File: src/rtl/serial_to_parallel_pkg.sv
// Purpose : shared constants and state encoding for the serial_to_parallel deserializer.
// Latency : n/a (declarations only).
// Backpressure: n/a (declarations only).
// Contents: s2p_state_e state enum, S2P_COMMA idle character, S2P_LOCK_COUNT_DEF default lock depth.
package s2p_pkg;

  typedef enum logic [1:0] {
    S2P_SEARCH  = 2'd0,
    S2P_LOCKING = 2'd1,
    S2P_ACTIVE  = 2'd2
  } s2p_state_e;

  localparam logic [7:0] S2P_COMMA          = 8'hBC;
  localparam int         S2P_LOCK_COUNT_DEF = 4;

endpackage

File: src/rtl/serial_to_parallel_if.sv
// Purpose : bundles the serial line and the recovered-byte outputs of serial_to_parallel.
// Latency : n/a (wiring only).
// Backpressure: none; the receiver cannot stall the line, bytes are presented as they arrive.
// Signals : data_in (serial, MSB first), data_out[7:0], valid_out, byte_strobe, active,
//           idle_count[7:0] only when S2P_IDLE_CNT_EN is defined.
//           master = line driver / byte consumer side, slave = deserializer side.
interface serial_to_parallel_if;

  logic       data_in;
  logic [7:0] data_out;
  logic       valid_out;
  logic       byte_strobe;
  logic       active;
`ifdef S2P_IDLE_CNT_EN
  logic [7:0] idle_count;

  modport master (output data_in, input data_out, valid_out, byte_strobe, active, idle_count);
  modport slave  (input data_in, output data_out, valid_out, byte_strobe, active, idle_count);
`else
  modport master (output data_in, input data_out, valid_out, byte_strobe, active);
  modport slave  (input data_in, output data_out, valid_out, byte_strobe, active);
`endif

endinterface

File: src/rtl/serial_to_parallel_shifter.sv
// Purpose : serial shift register, 8-bit sampling window and byte-boundary counter.
// Latency : window is combinational on data_i; boundary_o is true on the edge that samples a byte LSB.
// Backpressure: none; one bit is consumed on every clk_32f edge.
// Ports   : clk_32f, reset (async active-low), data_i (serial bit), realign_i (restart byte count),
//           win_o[7:0] (seven stored bits plus the bit being sampled), boundary_o.
module s2p_shifter (
  input  logic       clk_32f,
  input  logic       reset,
  input  logic       data_i,
  input  logic       realign_i,
  output logic [7:0] win_o,
  output logic       boundary_o
);

  // Only seven stored bits are ever read; the oldest falls out of the window.
  logic [6:0] shift_q, shift_d;
  logic [2:0] bit_cnt_q, bit_cnt_d;

  assign win_o      = {shift_q, data_i};
  assign boundary_o = (bit_cnt_q == 3'd7);

  always_comb begin
    shift_d   = {shift_q[5:0], data_i};
    // Realign zeroes the count on the comma's LSB edge so the next
    // boundary lands exactly eight edges later.
    bit_cnt_d = realign_i ? 3'd0 : bit_cnt_q + 3'd1;
  end

  always_ff @(posedge clk_32f or negedge reset) begin
    if (!reset) begin
      shift_q   <= '0;
      bit_cnt_q <= '0;
    end else begin
      shift_q   <= shift_d;
      bit_cnt_q <= bit_cnt_d;
    end
  end

endmodule

File: src/rtl/serial_to_parallel.sv
// Purpose : byte-link receive deserializer; aligns on comma 8'hBC, locks after LOCK_COUNT commas.
// Latency : outputs update on the same edge that samples a byte's LSB; one byte every 8 clk_32f.
// Backpressure: none; byte_strobe pulses regardless of the consumer, which must keep up.
// Ports   : clk_32f, reset (async active-low), bus (serial_to_parallel_if.slave).
// Option  : S2P_IDLE_CNT_EN adds a saturating count of idle commas seen while ACTIVE (bus.idle_count).
module serial_to_parallel
  import s2p_pkg::*;
#(
  parameter int LOCK_COUNT = S2P_LOCK_COUNT_DEF
) (
  input  logic           clk_32f,
  input  logic           reset,
  serial_to_parallel_if.slave bus
);

  localparam logic [1:0] ST_SEARCH  = S2P_SEARCH;
  localparam logic [1:0] ST_LOCKING = S2P_LOCKING;
  localparam logic [1:0] ST_ACTIVE  = S2P_ACTIVE;
  localparam logic [3:0] LOCK_CNT   = 4'(LOCK_COUNT);

  logic [7:0] win;
  logic       boundary;
  logic       realign;
  logic       is_comma;

  logic [1:0] state_q, state_d;
  logic [3:0] comma_cnt_q, comma_cnt_d;
  logic [7:0] data_out_q, data_out_d;
  logic       valid_q, valid_d;
  logic       strobe_q, strobe_d;

  s2p_shifter u_shifter (
    .clk_32f    (clk_32f),
    .reset      (reset),
    .data_i     (bus.data_in),
    .realign_i  (realign),
    .win_o      (win),
    .boundary_o (boundary)
  );

  assign is_comma = (win == S2P_COMMA);

  always_comb begin
    state_d     = state_q;
    comma_cnt_d = comma_cnt_q;
    data_out_d  = data_out_q;
    valid_d     = valid_q;
    strobe_d    = 1'b0;
    realign     = 1'b0;
    case (state_q)
      ST_SEARCH: begin
        // Hunt bit by bit; the byte counter is meaningless until a comma is seen.
        if (is_comma) begin
          realign     = 1'b1;
          comma_cnt_d = 4'd1;
          state_d     = (LOCK_CNT == 4'd1) ? ST_ACTIVE : ST_LOCKING;
        end
      end
      ST_LOCKING: begin
        if (boundary) begin
          if (is_comma) begin
            comma_cnt_d = comma_cnt_q + 4'd1;
            if (comma_cnt_q + 4'd1 == LOCK_CNT) state_d = ST_ACTIVE;
          end else begin
            comma_cnt_d = 4'd0;
            state_d     = ST_SEARCH;
          end
        end
      end
      ST_ACTIVE: begin
        // Lock is sticky: only reset leaves ACTIVE.
        if (boundary) begin
          data_out_d = win;
          valid_d    = !is_comma;
          strobe_d   = 1'b1;
        end
      end
      default: state_d = ST_SEARCH;
    endcase
  end

  always_ff @(posedge clk_32f or negedge reset) begin
    if (!reset) begin
      state_q     <= ST_SEARCH;
      comma_cnt_q <= '0;
      data_out_q  <= '0;
      valid_q     <= 1'b0;
      strobe_q    <= 1'b0;
    end else begin
      state_q     <= state_d;
      comma_cnt_q <= comma_cnt_d;
      data_out_q  <= data_out_d;
      valid_q     <= valid_d;
      strobe_q    <= strobe_d;
    end
  end

  assign bus.data_out    = data_out_q;
  assign bus.valid_out   = valid_q;
  assign bus.byte_strobe = strobe_q;
  assign bus.active      = (state_q == ST_ACTIVE);

`ifdef S2P_IDLE_CNT_EN
  logic [7:0] idle_cnt_q, idle_cnt_d;

  always_comb begin
    idle_cnt_d = idle_cnt_q;
    if ((state_q == ST_ACTIVE) && boundary && is_comma && (idle_cnt_q != 8'hFF))
      idle_cnt_d = idle_cnt_q + 8'd1;
  end

  always_ff @(posedge clk_32f or negedge reset) begin
    if (!reset) idle_cnt_q <= '0;
    else        idle_cnt_q <= idle_cnt_d;
  end

  assign bus.idle_count = idle_cnt_q;
`endif

endmodule

File: src/flat_wrapper.sv
// flat-port wrapper written by rule: the top's interface ports become plain ports
module serial_to_parallel_flat import s2p_pkg::*;
#(
  parameter int LOCK_COUNT = S2P_LOCK_COUNT_DEF
)
  (clk_32f, reset, bus_data_in, bus_data_out, bus_valid_out, bus_byte_strobe, bus_active);
  serial_to_parallel_if bus_i ();
  input  logic clk_32f;
  input  logic reset;
  input wire logic [$bits(bus_i.data_in)-1:0] bus_data_in;
  output wire logic [$bits(bus_i.data_out)-1:0] bus_data_out;
  output wire logic [$bits(bus_i.valid_out)-1:0] bus_valid_out;
  output wire logic [$bits(bus_i.byte_strobe)-1:0] bus_byte_strobe;
  output wire logic [$bits(bus_i.active)-1:0] bus_active;
  assign bus_i.data_in = bus_data_in;
  assign bus_data_out = bus_i.data_out;
  assign bus_valid_out = bus_i.valid_out;
  assign bus_byte_strobe = bus_i.byte_strobe;
  assign bus_active = bus_i.active;
  serial_to_parallel #(.LOCK_COUNT(LOCK_COUNT)) u_core (.clk_32f(clk_32f), .reset(reset), .bus(bus_i));
endmodule
File: config.mk
export PLATFORM = asap7
export DESIGN_NAME = serial_to_parallel_flat
export DESIGN_NICKNAME = d
export VERILOG_FILES = /design/src/rtl/serial_to_parallel_pkg.sv /design/src/rtl/serial_to_parallel_if.sv /design/src/rtl/serial_to_parallel_shifter.sv /design/src/rtl/serial_to_parallel.sv /design/src/flat_wrapper.sv
export SDC_FILE = /design/constraint.sdc
export NUM_CORES = 1
export LEC_CHECK = 0
export BUFFER_PORTS_ARGS = -buffer_cell BUFx2_ASAP7_75t_R
export CORE_MARGIN = 1
export CORE_UTILIZATION = 55
export CORNER = WC
export CTS_CLUSTER_DIAMETER = 40
export DETAILED_ROUTE_END_ITERATION = 16
export GPL_TIMING_DRIVEN = 0
export HOLD_SLACK_MARGIN = 5.0
export PLACE_DENSITY = 0.77
export SETUP_SLACK_MARGIN = 50.0
export SYNTH_ARGS = -nofsm -noshare
export SYNTH_HDL_FRONTEND = slang
export SYNTH_SLANG_ARGS = --single-unit
File: constraint.sdc
# times in ps, capacitances in fF
create_clock -name clk_32f -period 430 [get_ports clk_32f]
set_clock_uncertainty 5 [all_clocks]
set_input_delay 43 -clock clk_32f [delete_from_list [all_inputs] [get_ports clk_32f]]
set_output_delay 43 -clock clk_32f [all_outputs]
set_load 0.5 [all_outputs]
Word level (Yosys, flattened, before mapping)
Cells that the tools add are included.
- bits in registers: 26
- bits of input ports: 3
- output and inout port bits: 11
- reductions and logical operators: 6
- equal/unequal tests: 8
- muxes and demuxes: 14
- $add $sub $neg: 2
- bitwise gates (word level): 1
- operators by type and width (cell ; count):
    two-way mux 4 bit ; 3
    equality test 8 bit, second input constant ; 1
    two-way mux 2 bit ; 4
    one-hot mux 4 bit (2 select lines) ; 1
    one-hot mux 2 bit (3 select lines) ; 1
    adder 4 x 1 -> 4 bit, second input constant ; 1
    equality test 4 x 3 -> 1 bit, second input constant ; 1
    two-way mux 1 bit ; 4
    != test 2 x 1 -> 1 bit, second input constant ; 2
    AND reduction 4 bit ; 1
    adder 3 x 1 -> 3 bit, second input constant ; 1
    equality test 3 bit, second input constant ; 1
    two-way mux 3 bit ; 1
    != test 3 bit, second input constant ; 1
    AND reduction 3 bit ; 1
    equality test 2 x 1 -> 1 bit, second input constant ; 1
    equality test 2 bit, second input constant ; 1
    zero test 2 bit ; 1
    AND reduction 2 bit ; 1
    nonzero test 2 bit ; 1
    zero test 1 bit ; 1
    NOT 1 bit ; 1

Depth between registers and ports, before layout
Gate-level depths: netlist of the first run.
- depth in word-level cells: 6
- mapped depth: 7
- mapped depth without buffers: 6

Modules after synthesis
Synthesis of the first run repeated with hierarchy kept, for this count alone.
- cell total of the unflattened synthesis: 125
- area, all modules: 18.079 µm²
- modules (own cells, without submodules) (module ; times used ; area an instance (µm²) ; cells each):
    serial_to_parallel ; 1 ; 13.122 ; 98
    s2p_shifter ; 1 ; 4.957 ; 27

Least setup slack after synthesis of the first run
Ideal clock, no wire load.
- path type: register to register
- start point: register u_core.u_shifter.bit_cnt_q[0]
- end point: register u_core.comma_cnt_q[1]
- library setup time: 40.2 ps
- setup slack: 61.7 ps
- buffers on the path: 0
- data required time: 384.8 ps
- arrival time: 323.1 ps
- stages on the path, launching flop included: 6
- clock period less this slack: 368.3 ps
- cell sequence: DFFASRHQNx1 NOR3x1 NAND2x1 OR3x1 OA22x2 OAI22x1
- cells in the longest elaborated chain, start to end: 3
- ends and longest elaborated chain (element ; line ; RTL):
    start, declared ; serial_to_parallel_shifter.sv:17 ; logic [2:0] bit_cnt_q, bit_cnt_d;
    start signal, assigned ; serial_to_parallel_shifter.sv:35 ; bit_cnt_q <= bit_cnt_d;
    equality test 3 bit ; serial_to_parallel_shifter.sv:20 ; assign boundary_o = (bit_cnt_q == 3'd7);
    != test 2 x 1 -> 1 bit (no line) ; -- ;
    AND reduction 3 bit (no line) ; -- ;
    end signal, assigned ; serial_to_parallel.sv:91 ; comma_cnt_q <= comma_cnt_d;
    end, declared ; serial_to_parallel.sv:27 ; logic [3:0] comma_cnt_q, comma_cnt_d;
No other way between the ends.
A chain may end at the register's enable or synchronous reset.

Worst setup path in the final report of the first run
- start point: register u_core.u_shifter.shift_q[0]
- end point: register u_core.comma_cnt_q[1]
- cells in the longest elaborated chain, start to end: 4
- ends and longest elaborated chain (element ; line ; RTL):
    start, declared ; serial_to_parallel_shifter.sv:16 ; logic [6:0] shift_q, shift_d;
    start signal, assigned ; serial_to_parallel_shifter.sv:34 ; shift_q <= shift_d;
    equality test 8 bit * ; serial_to_parallel.sv:41 ; assign is_comma = (win == S2P_COMMA);
    two-way mux 4 bit ; serial_to_parallel.sv:61 ; if (is_comma) begin
    two-way mux 4 bit ; serial_to_parallel.sv:60 ; if (boundary) begin
    one-hot mux 4 bit (2 select lines) ; serial_to_parallel.sv:50 ; case (state_q)
Every way passes the cells marked *; elsewhere a longest branch is shown, timed or not. The select of a mux whose other input is x is not followed.

==> summary.txt, run 1 <==
Yosys
  – Syn Area/Cell: 0.161 µm²
  – Share of synthesized registers carrying an async set or reset: 100%
  – Area leader, netlist: DFFASRHQNx1
  – Mapped Cells: 108
  – Yosys warning count: 1
  – Flops & latches, synth: 26
  – Seq/Total Area, Yosys: 56.6%
  – Mapped Area: 17.4 µm²
  – Largest cells by area after synthesis: DFFASRHQNx1 57%, OA21x2 7.0%, NAND2x1 6.0%
  – Cell variety after synth: 24
  – Yosys top cell area share: 56.6%
  – Post-synth top flop: DFFASRHQNx1

Power
  – Sw frac: 33.9%
  – Leakage Power: 231 nW
  – Flop pwr share: 52.2%
  – Reported net switching power: 29.9 µW
  – Pwr Density: 3940 mW/mm²
  – VDD IR max: 0.00270 V
  – Pint: 58.0 µW
  – Gate power share: 21.5%
  – Clk pwr share: 26.3%

CTS
  – Clock H-tree levels: 1
  – Root buf cell: BUFx2
  – Clock slew at reported path FFs: 66 ps
  – CTS tree: built
  – Cts bufs inserted: 3
  – Worst skew pair latency: 76 ps
  – CTS sink count: 26
  – Clock Path Buffers: 2

Worst setup path
  – Worst Path Arrival: 421 ps
  – Reg2Reg Depth: 5
  – Crit-path max FO: 4
  – CP Buf/Inv Count: 1
  – Largest delay share family, worst path: simple AND/OR/NAND/NOR gates
  – Critical path, cell by cell: INVx3, OR4x2, OR3x1, OA22x2, OAI22x1
  – Critical path class: flip-flop to flip-flop
  – R2R setup slack: 56 ps
  – Kind of end point of the critical path: flip-flop
  – Reg2reg start: u_core.u_shifter.shift_q[0]$_DFF_PN0_
  – CP required: 477 ps
  – Slowest-stage cell, CP: DFFASRHQNx1
  – CP startpoint kind: flip-flop
  – Worst path max stage delay: 112 ps
  – Reg-to-Reg End: u_core.comma_cnt_q[1]$_DFFE_PN0P_

STA
  – Final hold vios: 0
  – Setup TNS Final: 0 ps
  – Slew @ Worst Pin: 168 ps
  – Relative slew slack: 47.4%
  – # setup viols final: 0
  – Unrepaired setup endpoints after global routing: true
  – Crit path time final: 374 ps
  – Tcrit/Tclk final: 87.0%
  – Max Freq: 2670 MHz
  – Final Max Tran Viols: 0

Job
  – Max-cap violations: 0

Routing
  – First-pass iteration count of the detailed router: 2
  – # DRC: 0
  – Routed wire length: 285 µm
  – DR vias: 1,156
  – Initial DRC Count: 8
  – Avg WL per Cell: 1.39 µm
  – Routed Antenna Nets: 0
  – Vias/cell: 5.64

GRT
  – Global Route Usage Sum: 6.38%
  – First-pass GRT wire length: 474 µm
  – Grt total ovfl: 0
  – Vias in the first global route: 1,088
  – Pin count of the biggest net entering global routing: 27

Die
  – Core area: 30.0 µm²
  – Boundary pin count: 14
  – Starting Density: 58.0%
  – DIE HEIGHT: 7.63 µm
  – Die width: 7.63 µm
  – Die outline area: 58.1 µm²
  – Std-Cell Rows: 20

Cells and area
  – Diode count: 0
  – Final net count: 169
  – Share of layout cells above drive strength 1: 39.4%
  – P&R area growth vs syn: 28.3%
  – Final core area utilization: 74.4%
  – Most frequent cells in the layout: 28 x BUFx2, 26 x DFFASRHQNx1, 26 x TIEHIx1, 20 x INVx1
  – Most common cell after layout, fill and taps aside: BUFx2

Outcome
  – Status: finished clean

Place
  – Post-DP HPWL: 200 µm
  – Final GP Congestion: 0.483
  – PortBufs: 13

Hold path
  – HP Class: input pin to asynchronous set/reset pin
-- power by group through the flow --
| stage | clock network [mW] | registers, mW | logic [mW] |
|---|---|---|---|
| after floorplan | 0 | 0.0463 | 0.0131 |
| after global placement | 0 | 0.0466 | 0.0150 |
| after detailed placement | 0 | 0.0468 | 0.0152 |
| after CTS | 0.0234 | 0.0460 | 0.0187 |
| after global routing | 0.0261 | 0.0463 | 0.0200 |
| final | 0.0232 | 0.0460 | 0.0189 |
-- synthesized netlist by cell type, types with 3 or more instances --
cell type / n
AO21x1: 3
OR3x1: 3
OA21x2: 12
DFFASRHQNx1: 26
NOR2x1: 4
OA31x2: 3
OA22x2: 3
NAND2x1: 12
INVx1: 20
OAI22x1: 3
-- area by class of cell --
cell class | count | area [µm²]
plain buffers | 2 | 0.204
clock buffers | 3 | 0.219
clock inverters | 1 | 0.0729
fillers | 140 | 7.70
inverters | 23 | 1.08
multi-input cells | 56 | 6.40
flip-flops and latches | 26 | 9.86
well taps | 40 | 1.17
tie cells | 26 | 1.14
repair buffers | 28 | 2.20
-- metrics by stage --
step	worst slack [ps]	hold slack, ps	power [mW]	instance area (µm²)	std cells
2_1_floorplan	61.7	9.75	0.0593	18.5	133
4_1_cts	48.6	6.91	0.0880	22.2	204
3_5_place_dp	32.9	50.1	0.0620	20.6	186
3_3_place_gp	39.0	49.6	0.0615	20.6	186
6_report	55.8	21.3	0.0881	22.3	205
5_1_grt	48.7	19.7	0.0924	22.3	205
-- cells by family (layout without fill, tap and decap cells) --
kind of cell / after synthesis / in the layout / share of synthesized area (%)
XOR/XNOR: 1 / 1 / 0.921
buffers and inverters: 25 / 57 / 7.12
flip-flops: 26 / 26 / 56.6
AND/OR/NAND/NOR: 30 / 30 / 17.1
other: 1 / 26 / 0.251
AO/OA/AOI/OAI: 25 / 25 / 18.0
-- how the worst max path moves through the flow --
| stage | start | endpoint | cells past startpoint |
|---|---|---|---|
| floorplan | u_core.u_shifter.bit_cnt_q[0]$_DFF_PN0_ | u_core.comma_cnt_q[1]$_DFFE_PN0P_ | 5 |
| global placement | u_core.u_shifter.bit_cnt_q[0]$_DFF_PN0_ | u_core.comma_cnt_q[2]$_DFFE_PN0P_ | 5 |
| detailed placement | u_core.u_shifter.bit_cnt_q[0]$_DFF_PN0_ | u_core.comma_cnt_q[2]$_DFFE_PN0P_ | 5 |
| CTS | u_core.state_q[0]$_DFFE_PN0P_ | u_core.bus.data_out[6]$_DFFE_PN0P_ | 7 |
| global route | u_core.u_shifter.shift_q[5]$_DFF_PN0_ | u_core.comma_cnt_q[1]$_DFFE_PN0P_ | 6 |
| finish | u_core.u_shifter.shift_q[0]$_DFF_PN0_ | u_core.comma_cnt_q[1]$_DFFE_PN0P_ | 5 |
-- sequential cells by signal (all words and copies together), names as in the netlist --
register / count
u_core.bus.byte_strobe: 1
u_core.u_shifter.bit_cnt_q: 3
u_core.state_q: 2
u_core.comma_cnt_q: 4
u_core.bus.valid_out: 1
u_core.u_shifter.shift_q: 7
u_core.bus.data_out: 8
-- worst reg2reg max path, stage by stage, from the launching register on --
cell	delay, ps
DFFASRHQNx1	112
INVx3	18
OR4x2	80
OR3x1	66
OA22x2	50
OAI22x1	20
-- metal layers --
metal / vias up / global-route usage, % / share of wire, % / routed length, µm
M3: 64 / 14.2 / 55 / 158
M4: 13 / 2.12 / 9.5 / 27
M6: 0 / 0 / 0 / 0
M1: 430 / - / - / -
M2: 649 / 12.5 / 31 / 89
M5: 0 / 2.31 / 3.2 / 9
M7: - / 0 / 0 / 0
-- what timing repair did --
item,CTS,global route
hold buffers,4,1
cloned,0,0
setup buffers,10,0
hold endpoints to repair,27,1
endpoints found under the setup margin,11,5
pin swaps,3,4
resized for setup,1,3
No activity file was read; power rests on OpenSTA's default activity.
==> run 2, diff against run 1 <==
--- a/config.mk
+++ b/config.mk
@@ -14,6 +14,7 @@
 export GPL_TIMING_DRIVEN = 0
 export HOLD_SLACK_MARGIN = 5.0
 export PLACE_DENSITY = 0.77
+export REMOVE_ABC_BUFFERS = 1
 export SETUP_SLACK_MARGIN = 50.0
 export SYNTH_ARGS = -nofsm -noshare
 export SYNTH_HDL_FRONTEND = slang
==> summary.txt, run 2 (synthesis gave the netlist of run 1 again) <==
STA
  – # setup viols final: 0
  – Crit path time final: 377 ps
  – Unrepaired setup endpoints after global routing: true
  – Max Freq: 2650 MHz
  – Final Max Tran Viols: 0
  – Setup TNS Final: 0 ps
  – Final hold vios: 0
  – Tcrit/Tclk final: 87.8%
  – Slew @ Worst Pin: 170 ps
  – Relative slew slack: 46.9%

Routing
  – M2 WL: 101 µm
  – First-pass iteration count of the detailed router: 2
  – Routed wire length: 263 µm
  – WL M4: 21 µm
  – M3 WL post-DR: 134 µm
  – Initial DRC Count: 55
  – DR vias: 1,093
  – Routed Antenna Nets: 0
  – Avg WL per Cell: 1.26 µm
  – # DRC: 0
  – Vias/cell: 5.25

Worst setup path
  – Worst Path Arrival: 415 ps
  – Reg2reg start: u_core.u_shifter.shift_q[0]$_DFF_PN0_
  – CP Buf/Inv Count: 1
  – CP startpoint kind: flip-flop
  – Slowest-stage cell, CP: DFFASRHQNx1
  – Largest delay share family, worst path: simple AND/OR/NAND/NOR gates
  – Worst path max stage delay: 112 ps
  – Kind of end point of the critical path: flip-flop
  – Critical path class: flip-flop to flip-flop
  – CP startpoint: u_core.u_shifter.shift_q[0]$_DFF_PN0_
  – Critical path, cell by cell: INVx3, OR4x2, OR3x1, OA22x2, OAI22x1
  – CP required: 467 ps
  – Crit-path max FO: 4

Power
  – VDD IR max: 0.00326 V
  – Leakage Power: 228 nW
  – Pwr Density: 3940 mW/mm²

Job
  – Max-cap violations: 0

Place
  – PortBufs: 13
  – Inst Count DP: 184
  – Final GP Congestion: 0.479
  – Post-DP HPWL: 183 µm

Die
  – Std-Cell Rows: 20
  – DIE HEIGHT: 7.63 µm
  – Boundary pin count: 14
  – Starting Density: 58.0%
  – Die width: 7.63 µm
  – Die outline area: 58.1 µm²
  – Core area: 30.0 µm²

CTS
  – CTS sink count: 26
  – Clock slew at reported path FFs: 70 ps
  – Root buf cell: BUFx2
  – Worst skew pair latency: 75 ps
  – Cts bufs inserted: 3
  – Clock Path Buffers: 2
  – CTS tree: built
  – Clock H-tree levels: 1

Cells and area
  – Diode count: 0
  – Most frequent cells in the layout: 32 x BUFx2, 26 x DFFASRHQNx1, 26 x TIEHIx1, 20 x INVx1
  – Largest register FFs: 8
  – Final net count: 172
  – Non-filler instance count after layout: 208
  – P&R area growth vs syn: 28.9%
  – Most common cell after layout, fill and taps aside: BUFx2
  – Share of layout cells above drive strength 1: 40.5%
  – Fillers: 149

GRT
  – Global Route Usage Sum: 5.75%
  – Pin count of the biggest net entering global routing: 27
  – Grt total ovfl: 0
  – First-pass GRT wire length: 442 µm
  – Vias in the first global route: 1,067

Hold path
  – HP Class: input pin to asynchronous set/reset pin

Outcome
  – Status: finished clean
==> run 2: cell count changes in the layout (fill, tap and decap cells not counted) <==
cell and delta:
BUFx6f -1, BUFx3 +1, INVx3 -1, BUFx2 +4, INVx2 +1, BUFx4f -1
==> run 2: metal layers <==
layer	part of all wire [%]	track usage (%)
M2	38	12.6
M3	51	12.2
M6	0	0
M5	2.3	1.52
M4	8.0	1.77
M7	0	0
==> run 2: path summary, 6_finish.rpt <==
| path | end | slack [ps] | cells past startpoint |
|---|---|---|---|
| hold reg to reg | u_core.u_shifter.shift_q[6]$_DFF_PN0_ | 73 | 1 |
| setup reg to reg | u_core.comma_cnt_q[3]$_DFFE_PN0P_ | 53 | 5 |
| hold / removal | u_core.bus.data_out[2]$_DFFE_PN0P_ | 24 | 3 |
| min in group clk_32f | u_core.u_shifter.shift_q[0]$_DFF_PN0_ | 34 | 4 |
| setup / recovery | u_core.comma_cnt_q[3]$_DFFE_PN0P_ | 53 | 5 |
| max in group asynchronous | u_core.state_q[0]$_DFFE_PN0P_ | 347 | 3 |
==> run 2: worst register-to-register path: cells and delay by family, from the launching register on <==
kind	cells	stage delay (ps)
AOI/OAI and AO/OA	2	69
buffers and inverters	1	17
DFF	1	112
and+or+nand+nor	2	143
==> run 2: metrics by stage <==
step	util, %	instance area (µm²)	setup slack [ps]	power, mW	hold WS (ps)
floorplan	-	18.3	59.4	0.0591	9.75
global placement	68.1	20.4	39.6	0.0613	49.3
detailed placement	68.1	20.4	35.5	0.0617	49.4
CTS	73.3	22.0	51.3	0.0868	7.18
global route	74.7	22.4	47.5	0.0918	27.0
finish	74.7	22.4	52.6	0.0885	24.4
==> run 2: power by group <==
part / internal [mW] / total, mW / switching, mW
Clock: 0.00654 / 0.0232 / 0.0167
Sequential: 0.0417 / 0.0464 / 0.00463
Combinational: 0.0101 / 0.0189 / 0.00864
==> run 2: area by class of cell <==
cell class | count | area (µm²) | area share, %
flip-flops and latches | 26 | 9.86 | 43.9
multi-input cells | 56 | 6.40 | 28.5
repair buffers | 33 | 2.52 | 11.2
well taps | 40 | 1.17 | 5.20
tie cells | 26 | 1.14 | 5.07
inverters | 23 | 1.06 | 4.74
clock buffers | 3 | 0.219 | 0.975
clock inverters | 1 | 0.0729 | 0.325
==> run 2: repair_timing <==
action / in CTS / in global routing
endpoints found under the hold margin: 27 / 1
setup buffers: 10 / 5
endpoints found under the setup margin: 4 / 11
resized for setup: 1 / 0
hold buffers: 4 / 1
pin swaps: 3 / 4
==> run 3, diff against run 2 <==
==> constraint.sdc (replaced) <==
# times in ps, capacitances in fF
create_clock -name clk_32f -period 350 [get_ports clk_32f]
set_clock_uncertainty 5 [all_clocks]
set_input_delay 35 -clock clk_32f [delete_from_list [all_inputs] [get_ports clk_32f]]
set_output_delay 35 -clock clk_32f [all_outputs]
set_load 0.5 [all_outputs]
==> summary.txt, run 3 (synthesis gave the netlist of run 1 again) <==
Outcome
  – Status: finished, violations left
  – Violated checks: setup timing

Place
  – Post-DP HPWL: 183 µm
  – Placed cell areas: 20.4 µm²
  – Final GP Congestion: 0.479
  – PortBufs: 13

Routing
  – Vias/cell: 5.63
  – WL M4: 34 µm
  – M3 WL post-DR: 147 µm
  – Routed Antenna Nets: 0
  – M2 WL: 108 µm
  – Routed wire length: 298 µm
  – Initial DRC Count: 29
  – First-pass iteration count of the detailed router: 2
  – # DRC: 0
  – DR vias: 1,215
  – Avg WL per Cell: 1.38 µm

Die
  – Boundary pin count: 14
  – Die width: 7.63 µm
  – Die outline area: 58.1 µm²
  – DIE HEIGHT: 7.63 µm
  – Std-Cell Rows: 20
  – Starting Density: 58.0%
  – Core area: 30.0 µm²

STA
  – Crit path time final: 380 ps
  – Unrepaired setup endpoints after global routing: true
  – Worst hold margin: 14.9 ps
  – Final WS setup: -29.7 ps
  – Tcrit/Tclk final: 108%
  – Max Freq: 2630 MHz
  – Final Max Tran Viols: 0
  – # setup viols final: 8
  – Slew @ Worst Pin: 170 ps
  – Final hold vios: 0
  – Relative slew slack: 46.9%
  – Setup TNS Final: -173 ps

CTS
  – CTS tree: built
  – Clock H-tree levels: 1
  – CTS sink count: 26
  – Worst skew pair latency: 76 ps
  – Cts bufs inserted: 3
  – Clock Path Buffers: 2
  – Root buf cell: BUFx2
  – Clock slew at reported path FFs: 70 ps

Hold path
  – HP Class: input pin to asynchronous set/reset pin

Worst setup path
  – Critical path class: flip-flop to flip-flop
  – Crit-path max FO: 3
  – Worst Path Arrival: 419 ps
  – Reg-to-Reg End: u_core.comma_cnt_q[1]$_DFFE_PN0P_
  – CP required: 389 ps
  – CP startpoint kind: flip-flop
  – Reg2reg start: u_core.u_shifter.shift_q[0]$_DFF_PN0_
  – R2R setup slack: -30 ps
  – CP startpoint: u_core.u_shifter.shift_q[0]$_DFF_PN0_
  – Reg2Reg Depth: 6
  – Kind of end point of the critical path: flip-flop

GRT
  – First-pass GRT wire length: 497 µm
  – Grt total ovfl: 0
  – Vias in the first global route: 1,147
  – Global Route Usage Sum: 6.60%
  – Pin count of the biggest net entering global routing: 27

Cells and area
  – Final net count: 180
  – Share of layout cells above drive strength 1: 43.8%
  – Most frequent cells in the layout: 32 x BUFx2, 26 x DFFASRHQNx1, 26 x TIEHIx1, 19 x INVx1
  – Diode count: 0
  – Multi-input combinational cell area: 6.46 µm²
  – Post-route design area: 23.5 µm²
  – Largest register FFs: 8
  – Fillers: 121
  – FF+latch area: 9.86 µm²
  – Most common cell after layout, fill and taps aside: BUFx2
  – P&R area growth vs syn: 34.8%

Power
  – Pwr Density: 4680 mW/mm²
  – Leakage Power: 271 nW
  – VDD IR max: 0.00343 V
  – PnR Total Power: 110 µW

Job
  – Max-cap violations: 0
## run 3: cell count changes in the layout (fill, tap and decap cells not counted)
cell	delta
INVx5	+1
INVx1	-1
AND2x2	-1
INVx3	+2
BUFx3	+1
AND2x4	+1
BUFx6f	+4
INVx4	+1
## run 3: report_power, final
part,leakage (nW),total (mW),switching (mW),internal [mW]
sequential,53.5,0.0566,0.00534,0.0512
clock,3.89,0.0289,0.0209,0.00803
combinational,213,0.0242,0.0113,0.0127
total,271,0.110,0.0375,0.0720
## run 3: what timing repair did
item / 4_1_cts / 5_1_grt
hold endpoints to repair: 28 / 0
setup endpoints to repair: 20 / 20
gates cloned: 3 / 0
setup buffers: 19 / 1
hold buffers: 5 / 0
resized for setup: 17 / 1
pin swaps: 9 / 4
## run 3: cell type report
type                    instances  area share (%)
inverters                      23            4.79
tie cells                      26            4.85
clock buffers                   3           0.932
multi-input cells              56            27.5
repair inverters                3           0.994
flip-flops and latches         26            42.0
well taps                      40            4.97
repair buffers                 38            13.6
clock inverters                 1           0.311
## run 3: layer usage
layer  global-route usage, %  part of all wire (%)
M5                      1.95                   2.7
M4                      1.77                    11
M3                      13.5                    49
M7                         0                     0
M2                      15.1                    36
M6                         0                     0
## run 3: how the worst max path moves through the flow
| stage | depth (start not counted) | endpoint |
|---|---|---|
| floorplan | 5 | u_core.comma_cnt_q[1]$_DFFE_PN0P_ |
| global placement | 5 | u_core.comma_cnt_q[3]$_DFFE_PN0P_ |
| detailed placement | 5 | u_core.comma_cnt_q[3]$_DFFE_PN0P_ |
| CTS | 6 | u_core.comma_cnt_q[1]$_DFFE_PN0P_ |
| global route | 6 | u_core.comma_cnt_q[0]$_DFFE_PN0P_ |
| finish | 6 | u_core.comma_cnt_q[1]$_DFFE_PN0P_ |
## run 3: per-stage QoR
| stage | worst slack [ps] | util (%) | instances |
|---|---|---|---|
| 4_1_cts | -22.6 | 77.8 | 215 |
| 3_5_place_dp | -44.5 | 68.1 | 184 |
| 6_report | -29.7 | 78.1 | 216 |
| 5_1_grt | -32.9 | 78.1 | 216 |
| 2_1_floorplan | -20.6 | - | 131 |
| 3_3_place_gp | -40.4 | 68.1 | 184 |
## run 3: worst max-delay path, cell delays in order, from the launching register on
cell	delay [ps]
DFFASRHQNx1	114
INVx3	17
OR4x2	79
BUFx3	37
OA31x2	36
OA22x2	40
OAI22x1	20
